### src/rtl/arb_pkg.sv
// Shared helpers for the N-channel buffered arbiter: width derivations used by
// the top and the per-channel FIFOs.
package arb_pkg;

    function automatic int clog2(input int value);
        int r;
        r = 0;
        while ((1 << r) < value) r++;
        return r;
    endfunction

    // Channel-index width; a single bit is kept even for degenerate counts.
    function automatic int chanWidth(input int n);
        return (clog2(n) < 1) ? 1 : clog2(n);
    endfunction

endpackage

### src/rtl/arb_mux_n_chan_fifo.sv
// Per-channel synchronous FIFO with registered occupancy count and a
// combinational head word; full FIFOs refuse pushes, empty ones ignore pops.
module chan_fifo
    import arb_pkg::*;
#(
    parameter int WIDTH = 64,
    parameter int DEPTH = 8,
    localparam int CNT_W = clog2(DEPTH + 1)
) (
    input  logic             clk,
    input  logic             rstN,
    input  logic             push,
    input  logic             pop,
    input  logic [WIDTH-1:0] wrData,
    output logic [WIDTH-1:0] head,
    output logic [CNT_W-1:0] count,
    output logic             empty
);

    localparam int PTR_W = clog2(DEPTH);

    logic [WIDTH-1:0] mem [DEPTH];
    logic [PTR_W-1:0] wrPtr;
    logic [PTR_W-1:0] rdPtr;
    logic             full;
    logic             doPush;
    logic             doPop;

    assign full   = (count == CNT_W'(DEPTH));
    assign empty  = (count == '0);
    assign doPush = push && !full;
    assign doPop  = pop && !empty;
    assign head   = mem[rdPtr];

    // DEPTH is a power of two, so the pointers wrap on their own.
    always_ff @(posedge clk) begin
        if (!rstN) begin
            wrPtr <= '0;
            rdPtr <= '0;
            count <= '0;
        end else begin
            if (doPush) wrPtr <= wrPtr + 1'b1;
            if (doPop)  rdPtr <= rdPtr + 1'b1;
            case ({doPush, doPop})
                2'b10:   count <= count + 1'b1;
                2'b01:   count <= count - 1'b1;
                default: count <= count;
            endcase
        end
    end

    always_ff @(posedge clk) begin
        if (rstN && doPush) mem[wrPtr] <= wrData;
    end

endmodule

### src/rtl/arb_mux_n.sv
// N-channel buffered arbiter: per-channel FIFOs drained one word per cycle by a
// round-robin arbiter with burst hold into a ready/valid output register.
module arb_mux_n
    import arb_pkg::*;
#(
    parameter int N        = 3,
    parameter int WIDTH    = 64,
    parameter int DEPTH    = 8,
    parameter int HOLD_MAX = 1,
    localparam int CH_W    = chanWidth(N)
) (
    input  logic               CLK,
    input  logic               SynReset_N,
    input  logic [N-1:0]       i_DataValid,
    input  logic [N*WIDTH-1:0] i_DataIn,
    output logic [N-1:0]       o_DataGrant,
    input  logic               i_DataGrant_D,
    output logic               o_DataValid_D,
    output logic [WIDTH-1:0]   o_DataOut_D,
    output logic [CH_W-1:0]    o_DataChan_D
);

    localparam int RUN_W = clog2(HOLD_MAX + 1);
    localparam int CNT_W = clog2(DEPTH + 1);
    localparam logic [RUN_W-1:0] RUN_MAX = RUN_W'(HOLD_MAX);
    localparam logic [CH_W-1:0]  LAST_CH = CH_W'(N - 1);

    // Run length saturates so a lone busy channel cannot wrap back under the hold limit.
    function automatic logic [RUN_W-1:0] satInc(input logic [RUN_W-1:0] v);
        return (v == RUN_MAX) ? v : v + 1'b1;
    endfunction

    logic [WIDTH-1:0] heads  [N];
    logic [CNT_W-1:0] counts [N];
    logic [N-1:0]     empties;
    logic [N-1:0]     popVec;

    logic [CH_W-1:0]  cur;
    logic [RUN_W-1:0] run;
    logic [CH_W-1:0]  sel;
    logic             pop;

    logic             vld_p1;
    logic [WIDTH-1:0] data_p1;
    logic [CH_W-1:0]  chan_p1;

    for (genvar k = 0; k < N; k++) begin : gFifo
        chan_fifo #(
            .WIDTH(WIDTH),
            .DEPTH(DEPTH)
        ) uFifo (
            .clk   (CLK),
            .rstN  (SynReset_N),
            .push  (i_DataValid[k]),
            .pop   (popVec[k]),
            .wrData(i_DataIn[k*WIDTH +: WIDTH]),
            .head  (heads[k]),
            .count (counts[k]),
            .empty (empties[k])
        );
        assign o_DataGrant[k] = (counts[k] != CNT_W'(DEPTH));
    end

    // Stay on cur while under the hold limit, else scan cur+1.. with cur last.
    always_comb begin
        logic            found;
        logic [CH_W-1:0] idx;
        sel   = cur;
        found = !empties[cur] && (run < RUN_MAX);
        idx   = cur;
        for (int k = 1; k <= N; k++) begin
            idx = CH_W'((int'(cur) + k) % N);
            if (!found && !empties[idx]) begin
                sel   = idx;
                found = 1'b1;
            end
        end
    end

    assign pop    = (|(~empties)) && (!vld_p1 || i_DataGrant_D);
    assign popVec = pop ? (N'(1) << sel) : '0;

    // Stage p1: output register, advanced only when empty or accepted downstream.
    always_ff @(posedge CLK) begin
        if (!SynReset_N) begin
            cur     <= LAST_CH;
            run     <= RUN_MAX;
            vld_p1  <= 1'b0;
            data_p1 <= '0;
            chan_p1 <= '0;
        end else if (pop) begin
            if (sel == cur) begin
                run <= satInc(run);
            end else begin
                cur <= sel;
                run <= RUN_W'(1);
            end
            vld_p1  <= 1'b1;
            data_p1 <= heads[sel];
            chan_p1 <= sel;
        end else if (i_DataGrant_D) begin
            vld_p1 <= 1'b0;
        end
    end

    assign o_DataValid_D = vld_p1;
    assign o_DataOut_D   = data_p1;
    assign o_DataChan_D  = chan_p1;

endmodule

### config.mk
export PLATFORM = asap7
export DESIGN_NAME = arb_mux_n
export DESIGN_NICKNAME = d
export VERILOG_FILES = /design/src/rtl/arb_pkg.sv /design/src/rtl/arb_mux_n_chan_fifo.sv /design/src/rtl/arb_mux_n.sv
export SDC_FILE = /design/constraint.sdc
export NUM_CORES = 1
export LEC_CHECK = 0
export BUFFER_PORTS_ARGS = -buffer_cell BUFx2_ASAP7_75t_R
export CAP_MARGIN = 20
export CORE_AREA = 1 1 46.8 47
export CORNER = BC
export CTS_BUF_LIST = BUFx8_ASAP7_75t_R
export DETAILED_ROUTE_END_ITERATION = 8
export DIE_AREA = 0 0 47.8 48
export PLACE_DENSITY = 0.72
export RECOVER_POWER = 50
export SYNTH_ARGS = -nofsm -noshare
export SYNTH_HDL_FRONTEND = slang
export SYNTH_HIERARCHICAL = 1
export SYNTH_MINIMUM_KEEP_SIZE = 0
export SYNTH_SLANG_ARGS = --single-unit
export TNS_END_PERCENT = 20
### constraint.sdc
# times in ps, capacitances in fF
create_clock -name CLK -period 720 [get_ports CLK]
set_input_delay 180 -clock CLK [delete_from_list [all_inputs] [get_ports CLK]]
set_output_delay 180 -clock CLK [all_outputs]
set_load 5 [all_outputs]
==> results.json, run 1 <==
{
  "synth_warnings": 35,
  "cts_buffers": 187,
  "gr-total-overflow": 0,
  "dr.pass1.iters": 6,
  "violations": "max-capacitance violations, max-slew violations",
  "synth_seq_area_share_pct": 41.9,
  "core_sq_mm": 0.00210,
  "drv_cap": 2,
  "synth-main-ff-cell": "DFFHQNx1",
  "setup_viol": 0,
  "crit_path_max_fanout": 64,
  "syn_area_sq_mm": 0.00115,
  "clk_pin_slew_worst_paths_ps": 12,
  "track_usage_pct": 13.1,
  "die_area_sq_mm": 0.00229,
  "worstPathCellList": "BUFx2 -> BUFx2 -> AND4x1 -> BUFx2 -> NOR2x1 -> AO21x1",
  "fin_skew_ps": 8.78,
  "min_period_ps": 512,
  "powerDensity_mw_per_mm2": 11800,
  "status": "finished, violations left",
  "grt_max_degree": 131,
  "ys_top_cells_by_area": "DFFHQNx1 (42%), NAND2x1 (8.4%), NOR2x1 (7.9%), OA21x2 (7.5%), AO21x1 (6.9%)",
  "gp_congestion": 0.580,
  "tns_ps": 0,
  "ys_seq_elements": 1644,
  "n_antenna_cell": 0,
  "ios": 268,
  "wirelength_um": 25900,
  "start_kind": "input port",
  "p_total_w": 0.0137,
  "crit_top_cell": "BUFx2",
  "reg2reg_setup_slack_ps": 221,
  "final_cell_mix": "DFFHQNx1 (1637), NAND2x1 (1102), NOR2x1 (1032)",
  "timing.rr.start": "cur[0]",
  "hold_path.startpoint": "gFifo[2].uFifo/mem[3][40]",
  "critical_path_class": "in2reg",
  "cts.sinks": 1644,
  "area_delta_synth_final_pct": 1.20,
  "num_vias": 76600,
  "fp-row-count": 170,
  "yosysTopAreaCellShare_pct": 41.9,
  "hp-class": "reg2reg",
  "syn_nets": 9078,
  "nNetsFinal": 8906,
  "layout_commonest_cell": "DFFHQNx1",
  "post-route-period-util_pct": 71.1,
  "ant_nets": 0,
  "wl_per_cell_um": 2.79,
  "drcViolationCount": 0,
  "cts_hold_buf": 0,
  "slew_headroom_pct": -32.1,
  "dieWidth_um": 47.8,
  "cts.path.max_buffers": 3,
  "synth.avg_cell_area_sq_um": 0.129,
  "drt_iter0_drc": 1633,
  "crit_path_end_kind": "flip-flop",
  "ctsResizeCount": 0,
  "cp.required_ps": 800,
  "ys_types": 39,
  "drive_gt1_share_pct": 32.6,
  "cpPeakStageDelay_ps": 110,
  "yosysTopAreaCell": "DFFHQNx1",
  "grt_pass1_vias": 67600,
  "htree_levels": 4,
  "crit_arrival_ps": 592,
  "synthArstFlopShare_pct": 0,
  "die_y_um": 48,
  "hpwl_um": 16000,
  "critPathLaunch": "SynReset_N",
  "cp_slowest_cell": "BUFx2",
  "start_util_pct": 54.6,
  "finalHoldViolations": 0,
  "clkLatencyLatePin_ps": 88,
  "fmax_mhz": 1950,
  "io_buffers": 267,
  "cts_tree": "done",
  "vias_per_cell": 8.27,
  "slew_violations": 314,
  "fill_cells": 10600,
  "worst_ir_drop_vdd_mv": 6.11,
  "synth_cells": 8877,
  "worst_slew_pin_slew_ps": 423,
  "grt_pass1_wl_um": 38300,
  "rsz0062_at_grt": "false",
  "root_buffer": "BUFx8",
  "leakage_nw": 761,
  "postCtsSetupBuffers": 0
}
worst paths after layout:
kind	endpoint	cells past startpoint
min	gFifo[2].uFifo/mem[3][40]	2
min reg2reg	gFifo[2].uFifo/mem[3][40]	2
max	gFifo[2].uFifo/mem[5][55]	6
max reg2reg	gFifo[1].uFifo/count[2]	13
logic make-up (layout without fill, tap and decap cells):
family	count (synthesis)	count (layout)	synth area share, %
compound gates	3173	3173	28.6
buf+inv	1430	1395	9.01
simple gates	2610	2610	20.2
xor+xnor	16	16	0.224
flops	1644	1644	41.9
fa+ha+maj	4	4	0.0649
sequential cells by signal, summed over array words and instances (netlist names), named ones only:
register / cells
gFifo.uFifo/mem: 1536
o_DataOut_D: 64
gFifo.uFifo/count: 12
gFifo.uFifo/rdPtr: 9
gFifo.uFifo/wrPtr: 9
cur: 2
o_DataChan_D: 2
o_DataValid_D: 1
where the power goes:
| part | internal (W) | switching [W] |
|---|---|---|
| Sequential | 0.00483 | 0.000628 |
| Combinational | 0.00301 | 0.00248 |
| Clock | 0.00146 | 0.00125 |
worst max-delay path, delay by kind of cell:
family | cells | cell delay (ps)
simple gates | 2 | 124
compound gates | 1 | 20
buf+inv | 3 | 205
cell type report:
type | count | area [sq um] | area share, %
clock buffers | 229 | 40.1 | 3.46
clock inverters | 97 | 4.72 | 0.408
inverters | 697 | 30.7 | 2.65
multi-input cells | 5803 | 561 | 48.4
flip-flops and latches | 1644 | 480 | 41.4
well taps | 426 | 12.4 | 1.07
repair buffers | 372 | 30.1 | 2.60
synthesized netlist by cell type (all sizes together), types with 13 or more instances:
cell type  instances
DFFHQN          1644
AO21            1348
NAND2           1102
NOR2            1032
OA21             843
BUF              733
INV              697
OA211            648
OR2              200
OR3              199
OAI21            196
AO22              64
OA22              64
AND2              20
AND3              16
XNOR2             13
per-layer routing:
layer  up-vias  GRT usage (%)  wire, um  share of wire, %
M2       42700           30.2      9590                37
M5          10           3.16       911               3.5
M4         519           5.00      3180                12
M1       29300              -         -                 -
M3        4126           25.9     12200                47
M6           4        0.00269         8             0.031
M7           -          0.246        58              0.22
metrics by stage:
step	hold slack, ps	cells	util (%)	instance area, sq um	worst slack, ps
6_report	45.2	9268	55.2	1160	208
4_1_cts	45.0	9268	55.4	1160	256
3_3_place_gp	44.8	8941	53.2	1120	205
2_1_floorplan	43.7	8877	-	1150	297
3_5_place_dp	44.7	8942	53.3	1120	204
5_1_grt	45.9	9268	55.2	1160	207
(Power assumes the default switching activity.)
==> run 2, diff against run 1 <==
ABC_AREA = 1   (was default)
CORE_AREA = 1 1 49.2 49.4   (was 1 1 46.8 47)
DIE_AREA = 0 0 50.2 50.4   (was 0 0 47.8 48)
PLACE_DENSITY = 0.74   (was 0.72)
clock period = 440 ps   (was 720 ps; I/O delays follow)
==> run 2 against run 1 <==
The flow still finishes with violations (max-capacitance violations, max-slew violations). Die area rose by 10%. Setup slack got worse by 180 ps. Via count rose by 15%. Core utilization fell by 0.45 points. Combinational power rose by 120%. Global-route usage rose by 0.27 points. Critical path depth fell by 1. Clock power rose by 66%. Largest power group unchanged.
==> results.json, run 2 <==
{
  "synth_cells": 10400,
  "largest_register_ffs": 1536,
  "dieWidth_um": 50.2,
  "die_area_sq_mm": 0.00253,
  "drt_iter0_drc": 1971,
  "crit_family": "buffers and inverters",
  "syn_nets": 10600,
  "grt_pass1_vias": 80300,
  "wl_per_cell_um": 2.70,
  "fp-row-count": 178,
  "ys_seq_elements": 1644,
  "area_delta_synth_final_pct": -0.0356,
  "crit_path_max_fanout": 76,
  "critPathBufInv": 2,
  "synth.cells.most_frequent": "AO21x1 (2507), DFFHQNx1 (1644), NAND2x1 (1536)",
  "gr-total-overflow": 0,
  "yosysTopAreaCellShare_pct": 37.8,
  "leakage_nw": 768,
  "min_period_ps": 416,
  "postCtsSetupBuffers": 0,
  "ctsResizeCount": 0,
  "yosysTopAreaCell": "DFFHQNx1",
  "clk_pin_slew_worst_paths_ps": 12,
  "grt_max_degree": 136,
  "status": "finished, violations left",
  "tns_ps": 0,
  "multi_input_area_sq_um": 622,
  "core_sq_mm": 0.00231,
  "cts.path.max_buffers": 3,
  "ant_nets": 0,
  "setup_viol": 0,
  "violations": "max-capacitance violations, max-slew violations",
  "synthArstFlopShare_pct": 0,
  "start_kind": "flip-flop",
  "cts_tree": "done",
  "crit_arrival_ps": 493,
  "cts_hold_buf": 0,
  "drv_cap": 3,
  "cts_buffers": 188,
  "crit_path_end_kind": "flip-flop",
  "worst_ir_drop_vdd_mv": 21.5,
  "track_usage_pct": 13.4,
  "clkLatencyLatePin_ps": 90,
  "synth-main-ff-cell": "DFFHQNx1",
  "powerDensity_mw_per_mm2": 20100,
  "post-route-period-util_pct": 94.7,
  "htree_levels": 4,
  "root_buffer": "BUFx8",
  "critical_path_class": "reg2reg",
  "final_cell_mix": "AO21x1 (2507), DFFHQNx1 (1635), INVx1 (1605)",
  "worst_slew_pin_slew_ps": 411,
  "timing.rr.start": "gFifo[2].uFifo/wrPtr[0]",
  "drcViolationCount": 0,
  "synth_seq_area_share_pct": 37.8,
  "ys_top_cells_by_area": "DFFHQNx1 (38%), AO21x1 (17%), NAND2x1 (11%), OAI21x1 (10%), INVx1 (5.3%)",
  "cp.required_ps": 516,
  "register_area_sq_um": 480,
  "wirelength_um": 29200,
  "slew_headroom_pct": -28.3,
  "cp_slowest_cell": "INVx1",
  "rsz0062_at_grt": "false",
  "vias_per_cell": 8.13,
  "num_vias": 87900,
  "cpPeakStageDelay_ps": 105,
  "fill_cells": 11700,
  "largest-register": "gFifo.uFifo/mem",
  "grt_pass1_wl_um": 44000,
  "io_buffers": 267,
  "drive_gt1_share_pct": 9.83,
  "ios": 268,
  "finalHoldViolations": 0,
  "hold_ws_ps": 43.9,
  "gp_congestion": 0.583,
  "hp-class": "reg2reg",
  "nNetsFinal": 10400,
  "n_antenna_cell": 0,
  "synth.avg_cell_area_sq_um": 0.121,
  "synth_warnings": 35,
  "worstPathCellList": "INVx1 -> NOR2x1 -> BUFx3 -> AO21x1 -> NAND2x1",
  "layout_commonest_cell": "AO21x1",
  "start_util_pct": 54.8,
  "hpwl_um": 18000,
  "fmax_mhz": 2400,
  "cts.sinks": 1644,
  "ys_types": 30,
  "slew_violations": 308,
  "synth.most_common_cell": "AO21x1",
  "dr.pass1.iters": 4,
  "critPathLaunch": "gFifo[2].uFifo/wrPtr[0]",
  "syn_area_sq_mm": 0.00127,
  "die_y_um": 50.4,
  "fin_skew_ps": 8.36,
  "hold_path.startpoint": "gFifo[2].uFifo/mem[7][2]"
}
run 2: worst paths after layout:
kind	to	slack, ps	depth (start not counted)
hold reg to reg	gFifo[2].uFifo/mem[7][2]	44	2
hold / removal	gFifo[2].uFifo/mem[7][2]	44	2
setup reg to reg	gFifo[2].uFifo/mem[4][11]	24	5
setup / recovery	gFifo[2].uFifo/mem[4][11]	24	5
run 2: layer usage:
metal	track usage (%)	share of wire (%)	routed length [um]
M2	31.0	35	10300
M3	28.0	49	14400
M4	3.97	13	3800
M5	2.08	2.2	634
M6	0	0.048	14
M7	0	0	0
run 2: stage by stage:
stage	util (%)	cell area (sq um)	std cells	setup WS (ps)	total power, W
after floorplan	-	1270	10400	40.6	0.0198
after global placement	53.0	1230	10500	49.8	0.0209
after detailed placement	53.0	1230	10500	48.5	0.0211
after CTS	55.0	1270	10800	48.5	0.0254
after global routing	54.8	1270	10800	26.5	0.0263
final	54.8	1270	10800	23.5	0.0255
run 2: cells by family (layout without fill, tap and decap cells):
logic type / Yosys count / in the layout / share of synthesized area (%)
fa+ha+maj: 3 / 3 / 0.0483
xor+xnor: 6 / 6 / 0.0759
buf+inv: 2418 / 2346 / 13.1
simple gates: 2457 / 2457 / 18.8
flops: 1644 / 1644 / 37.8
compound gates: 3909 / 3909 / 30.2
run 2: area by class of cell:
type | instances | area share [%]
Multi-Input combinational cell | 6375 | 49.0
Inverter | 1541 | 5.37
Sequential cell | 1644 | 37.8
Timing Repair Buffer | 460 | 3.05
Clock buffer | 225 | 3.11
Tap cell | 446 | 1.03
Clock inverter | 120 | 0.583
run 2: worst reg2reg max path, stage delays in order, from the launching register on:
cell	delay (ps)
DFFHQNx1	87
INVx1	108
NOR2x1	49
BUFx3	46
AO21x1	106
NAND2x1	10
run 2: power breakdown:
| group | switching, W | leakage, nW | internal [W] |
|---|---|---|---|
| clock | 0.00213 | 37.7 | 0.00238 |
| sequential | 0.000858 | 255 | 0.00831 |
| combinational | 0.00707 | 476 | 0.00478 |
==> run 3, diff against run 2 <==
PLACE_DENSITY = 0.72   (was 0.74)
clock period = 450 ps   (was 440 ps; I/O delays follow)
==> run 3 against run 2 <==
The run still ends with max-capacitance violations, max-slew violations unresolved. Clock skew is 0.65 ps higher. Global-route usage is 0.19 points higher. Combinational power hardly changed.
==> results.json, run 3 (synthesis gave the netlist of run 2 again) <==
{
  "violations": "max-capacitance violations, max-slew violations",
  "final_cell_area_sq_mm": 0.00127,
  "cts_tree": "done",
  "final_cell_mix": "AO21x1 (2507), DFFHQNx1 (1635), INVx1 (1601)",
  "gr-total-overflow": 0,
  "finalHoldViolations": 0,
  "ant_nets": 0,
  "rsz0062_at_grt": "false",
  "fmax_mhz": 2300,
  "dpl_cell_area_sq_mm": 0.00123,
  "io_buffers": 267,
  "ios": 268,
  "cts.sinks": 1644,
  "wirelength_um": 29500,
  "drv_cap": 3,
  "worst_slew_pin_slew_ps": 403,
  "fp-row-count": 178,
  "wl_per_cell_um": 2.73,
  "grt_pass1_vias": 80200,
  "min_period_ps": 434,
  "powerDensity_mw_per_mm2": 19800,
  "dieWidth_um": 50.2,
  "worst_ir_drop_vdd_mv": 17.1,
  "ctsResizeCount": 0,
  "dr.pass1.iters": 5,
  "instances_no_fill": 10800,
  "leakage_nw": 769,
  "root_buffer": "BUFx8",
  "hp-class": "reg2reg",
  "postCtsSetupBuffers": 0,
  "drt_iter0_drc": 1902,
  "cp.required_ps": 525,
  "status": "finished, violations left",
  "start_util_pct": 54.8,
  "final_util_pct": 54.8,
  "largest_register_ffs": 1536,
  "placedCellCount": 10500,
  "p_int_w": 0.0153,
  "crit_arrival_ps": 510,
  "clk_pin_slew_worst_paths_ps": 13,
  "p_sw_w": 0.00980,
  "drcViolationCount": 0,
  "power.share.clock_pct": 17.9,
  "cts_hold_buf": 0,
  "reg2reg_setup_slack_ps": 16,
  "crit_path_end_kind": "flip-flop",
  "holdPathEnd": "gFifo[2].uFifo/mem[3][22]",
  "num_vias": 87600,
  "n_antenna_cell": 0,
  "crit_path_max_fanout": 93,
  "post-route-period-util_pct": 96.5,
  "die_area_sq_mm": 0.00253,
  "fin_skew_ps": 9.01,
  "cts.path.max_buffers": 3,
  "hold_ws_ps": 44.0,
  "cp_slowest_cell": "DFFHQNx1",
  "largest-register": "gFifo.uFifo/mem",
  "critical_path_class": "reg2reg",
  "gp_congestion": 0.586,
  "htree_levels": 4,
  "layout_commonest_cell": "AO21x1",
  "track_usage_pct": 13.6,
  "p_seq_share_pct": 35.7,
  "start_kind": "flip-flop",
  "fill_cells": 11900,
  "core_sq_mm": 0.00231,
  "r2r_end": "gFifo[2].uFifo/mem[6][14]",
  "die_y_um": 50.4,
  "hpwl_um": 18200,
  "drive_gt1_share_pct": 9.93,
  "area_delta_synth_final_pct": 0.0165,
  "nNetsFinal": 10400,
  "grt_max_degree": 148,
  "hold_path.startpoint": "gFifo[2].uFifo/mem[3][22]",
  "tns_ps": 0,
  "reg2reg_depth": 5,
  "swShare_pct": 39.1,
  "worstPathCellList": "INVx3 -> NOR2x1 -> BUFx2 -> AO21x1 -> NAND2x1",
  "vias_per_cell": 8.11,
  "setup_viol": 0,
  "cpPeakStageDelay_ps": 136,
  "critPathBufInv": 2,
  "crit_family": "flip-flops",
  "timing.rr.start": "gFifo[2].uFifo/wrPtr[0]",
  "holdPathStages": 2,
  "p_comb_share_pct": 46.4,
  "grt_pass1_wl_um": 44400,
  "slew_headroom_pct": -25.8,
  "clkLatencyLatePin_ps": 89,
  "cts_buffers": 188,
  "slew_violations": 166
}
==> run 3: cell types whose count changed in the layout (fill, tap and decap cells not counted), moves of 4 or more <==
cell / change
BUFx2: +14
BUFx8: +13
INVx2: -12
BUFx6f: -9
NAND2x1: -8
NAND2x2: +8
INVx1: -4
==> run 3: through the flow <==
step	setup WS [ps]	power [W]
2_1_floorplan	50.6	0.0194
3_3_place_gp	61.4	0.0205
3_5_place_dp	61.1	0.0207
4_1_cts	56.9	0.0250
5_1_grt	30.0	0.0258
6_report	15.6	0.0251
==> run 3: cell type report <==
type / count / area [sq um] / share of cell area [%]
multi-input cells: 6375 / 622 / 49.0
well taps: 446 / 13.0 / 1.03
clock inverters: 101 / 5.16 / 0.407
clock buffers: 238 / 41.6 / 3.28
repair buffers: 465 / 38.8 / 3.06
flip-flops and latches: 1644 / 480 / 37.8
inverters: 1541 / 68.1 / 5.37
==> run 3: worst max path at each step <==
stage	slack (ps)	to	startpoint	cells past startpoint
2_1_floorplan	51	gFifo[0].uFifo/count[2]	gFifo[2].uFifo/count[0]	21
3_3_place_gp	61	gFifo[1].uFifo/count[2]	gFifo[2].uFifo/count[0]	19
3_5_place_dp	61	gFifo[1].uFifo/count[2]	gFifo[2].uFifo/count[0]	19
4_1_cts	57	gFifo[1].uFifo/count[2]	gFifo[0].uFifo/count[0]	19
5_1_grt	30	gFifo[2].uFifo/mem[7][3]	gFifo[2].uFifo/wrPtr[0]	4
6_report	16	gFifo[2].uFifo/mem[6][14]	gFifo[2].uFifo/wrPtr[0]	5
==> run 3: worst register-to-register path: cells and delay by family (launching register included) <==
family          cells  stage delay [ps]
compound gates      1              137
flops               1              136
simple gates        2               33
buf+inv             2              116
==> run 3: power by group through the flow <==
stage          clock [W]  sequential (W)  combinational, W
6_report         0.00448         0.00895            0.0116
5_1_grt          0.00467         0.00903            0.0121
4_1_cts          0.00449         0.00895            0.0116
3_5_place_dp           0         0.00913            0.0115
3_3_place_gp           0         0.00910            0.0114
2_1_floorplan          0         0.00898            0.0104
==> run 3: per-layer routing <==
layer	part of all wire (%)	global-route usage, %	vias to the layer above	wire length [um]
M7	0	0	-	0
M6	0.098	0.0865	0	29
M5	2.4	2.28	10	720
M4	12	4.19	620	3690
M3	50	28.5	5289	14600
M2	35	31.0	48100	10400
M1	-	-	33600	-
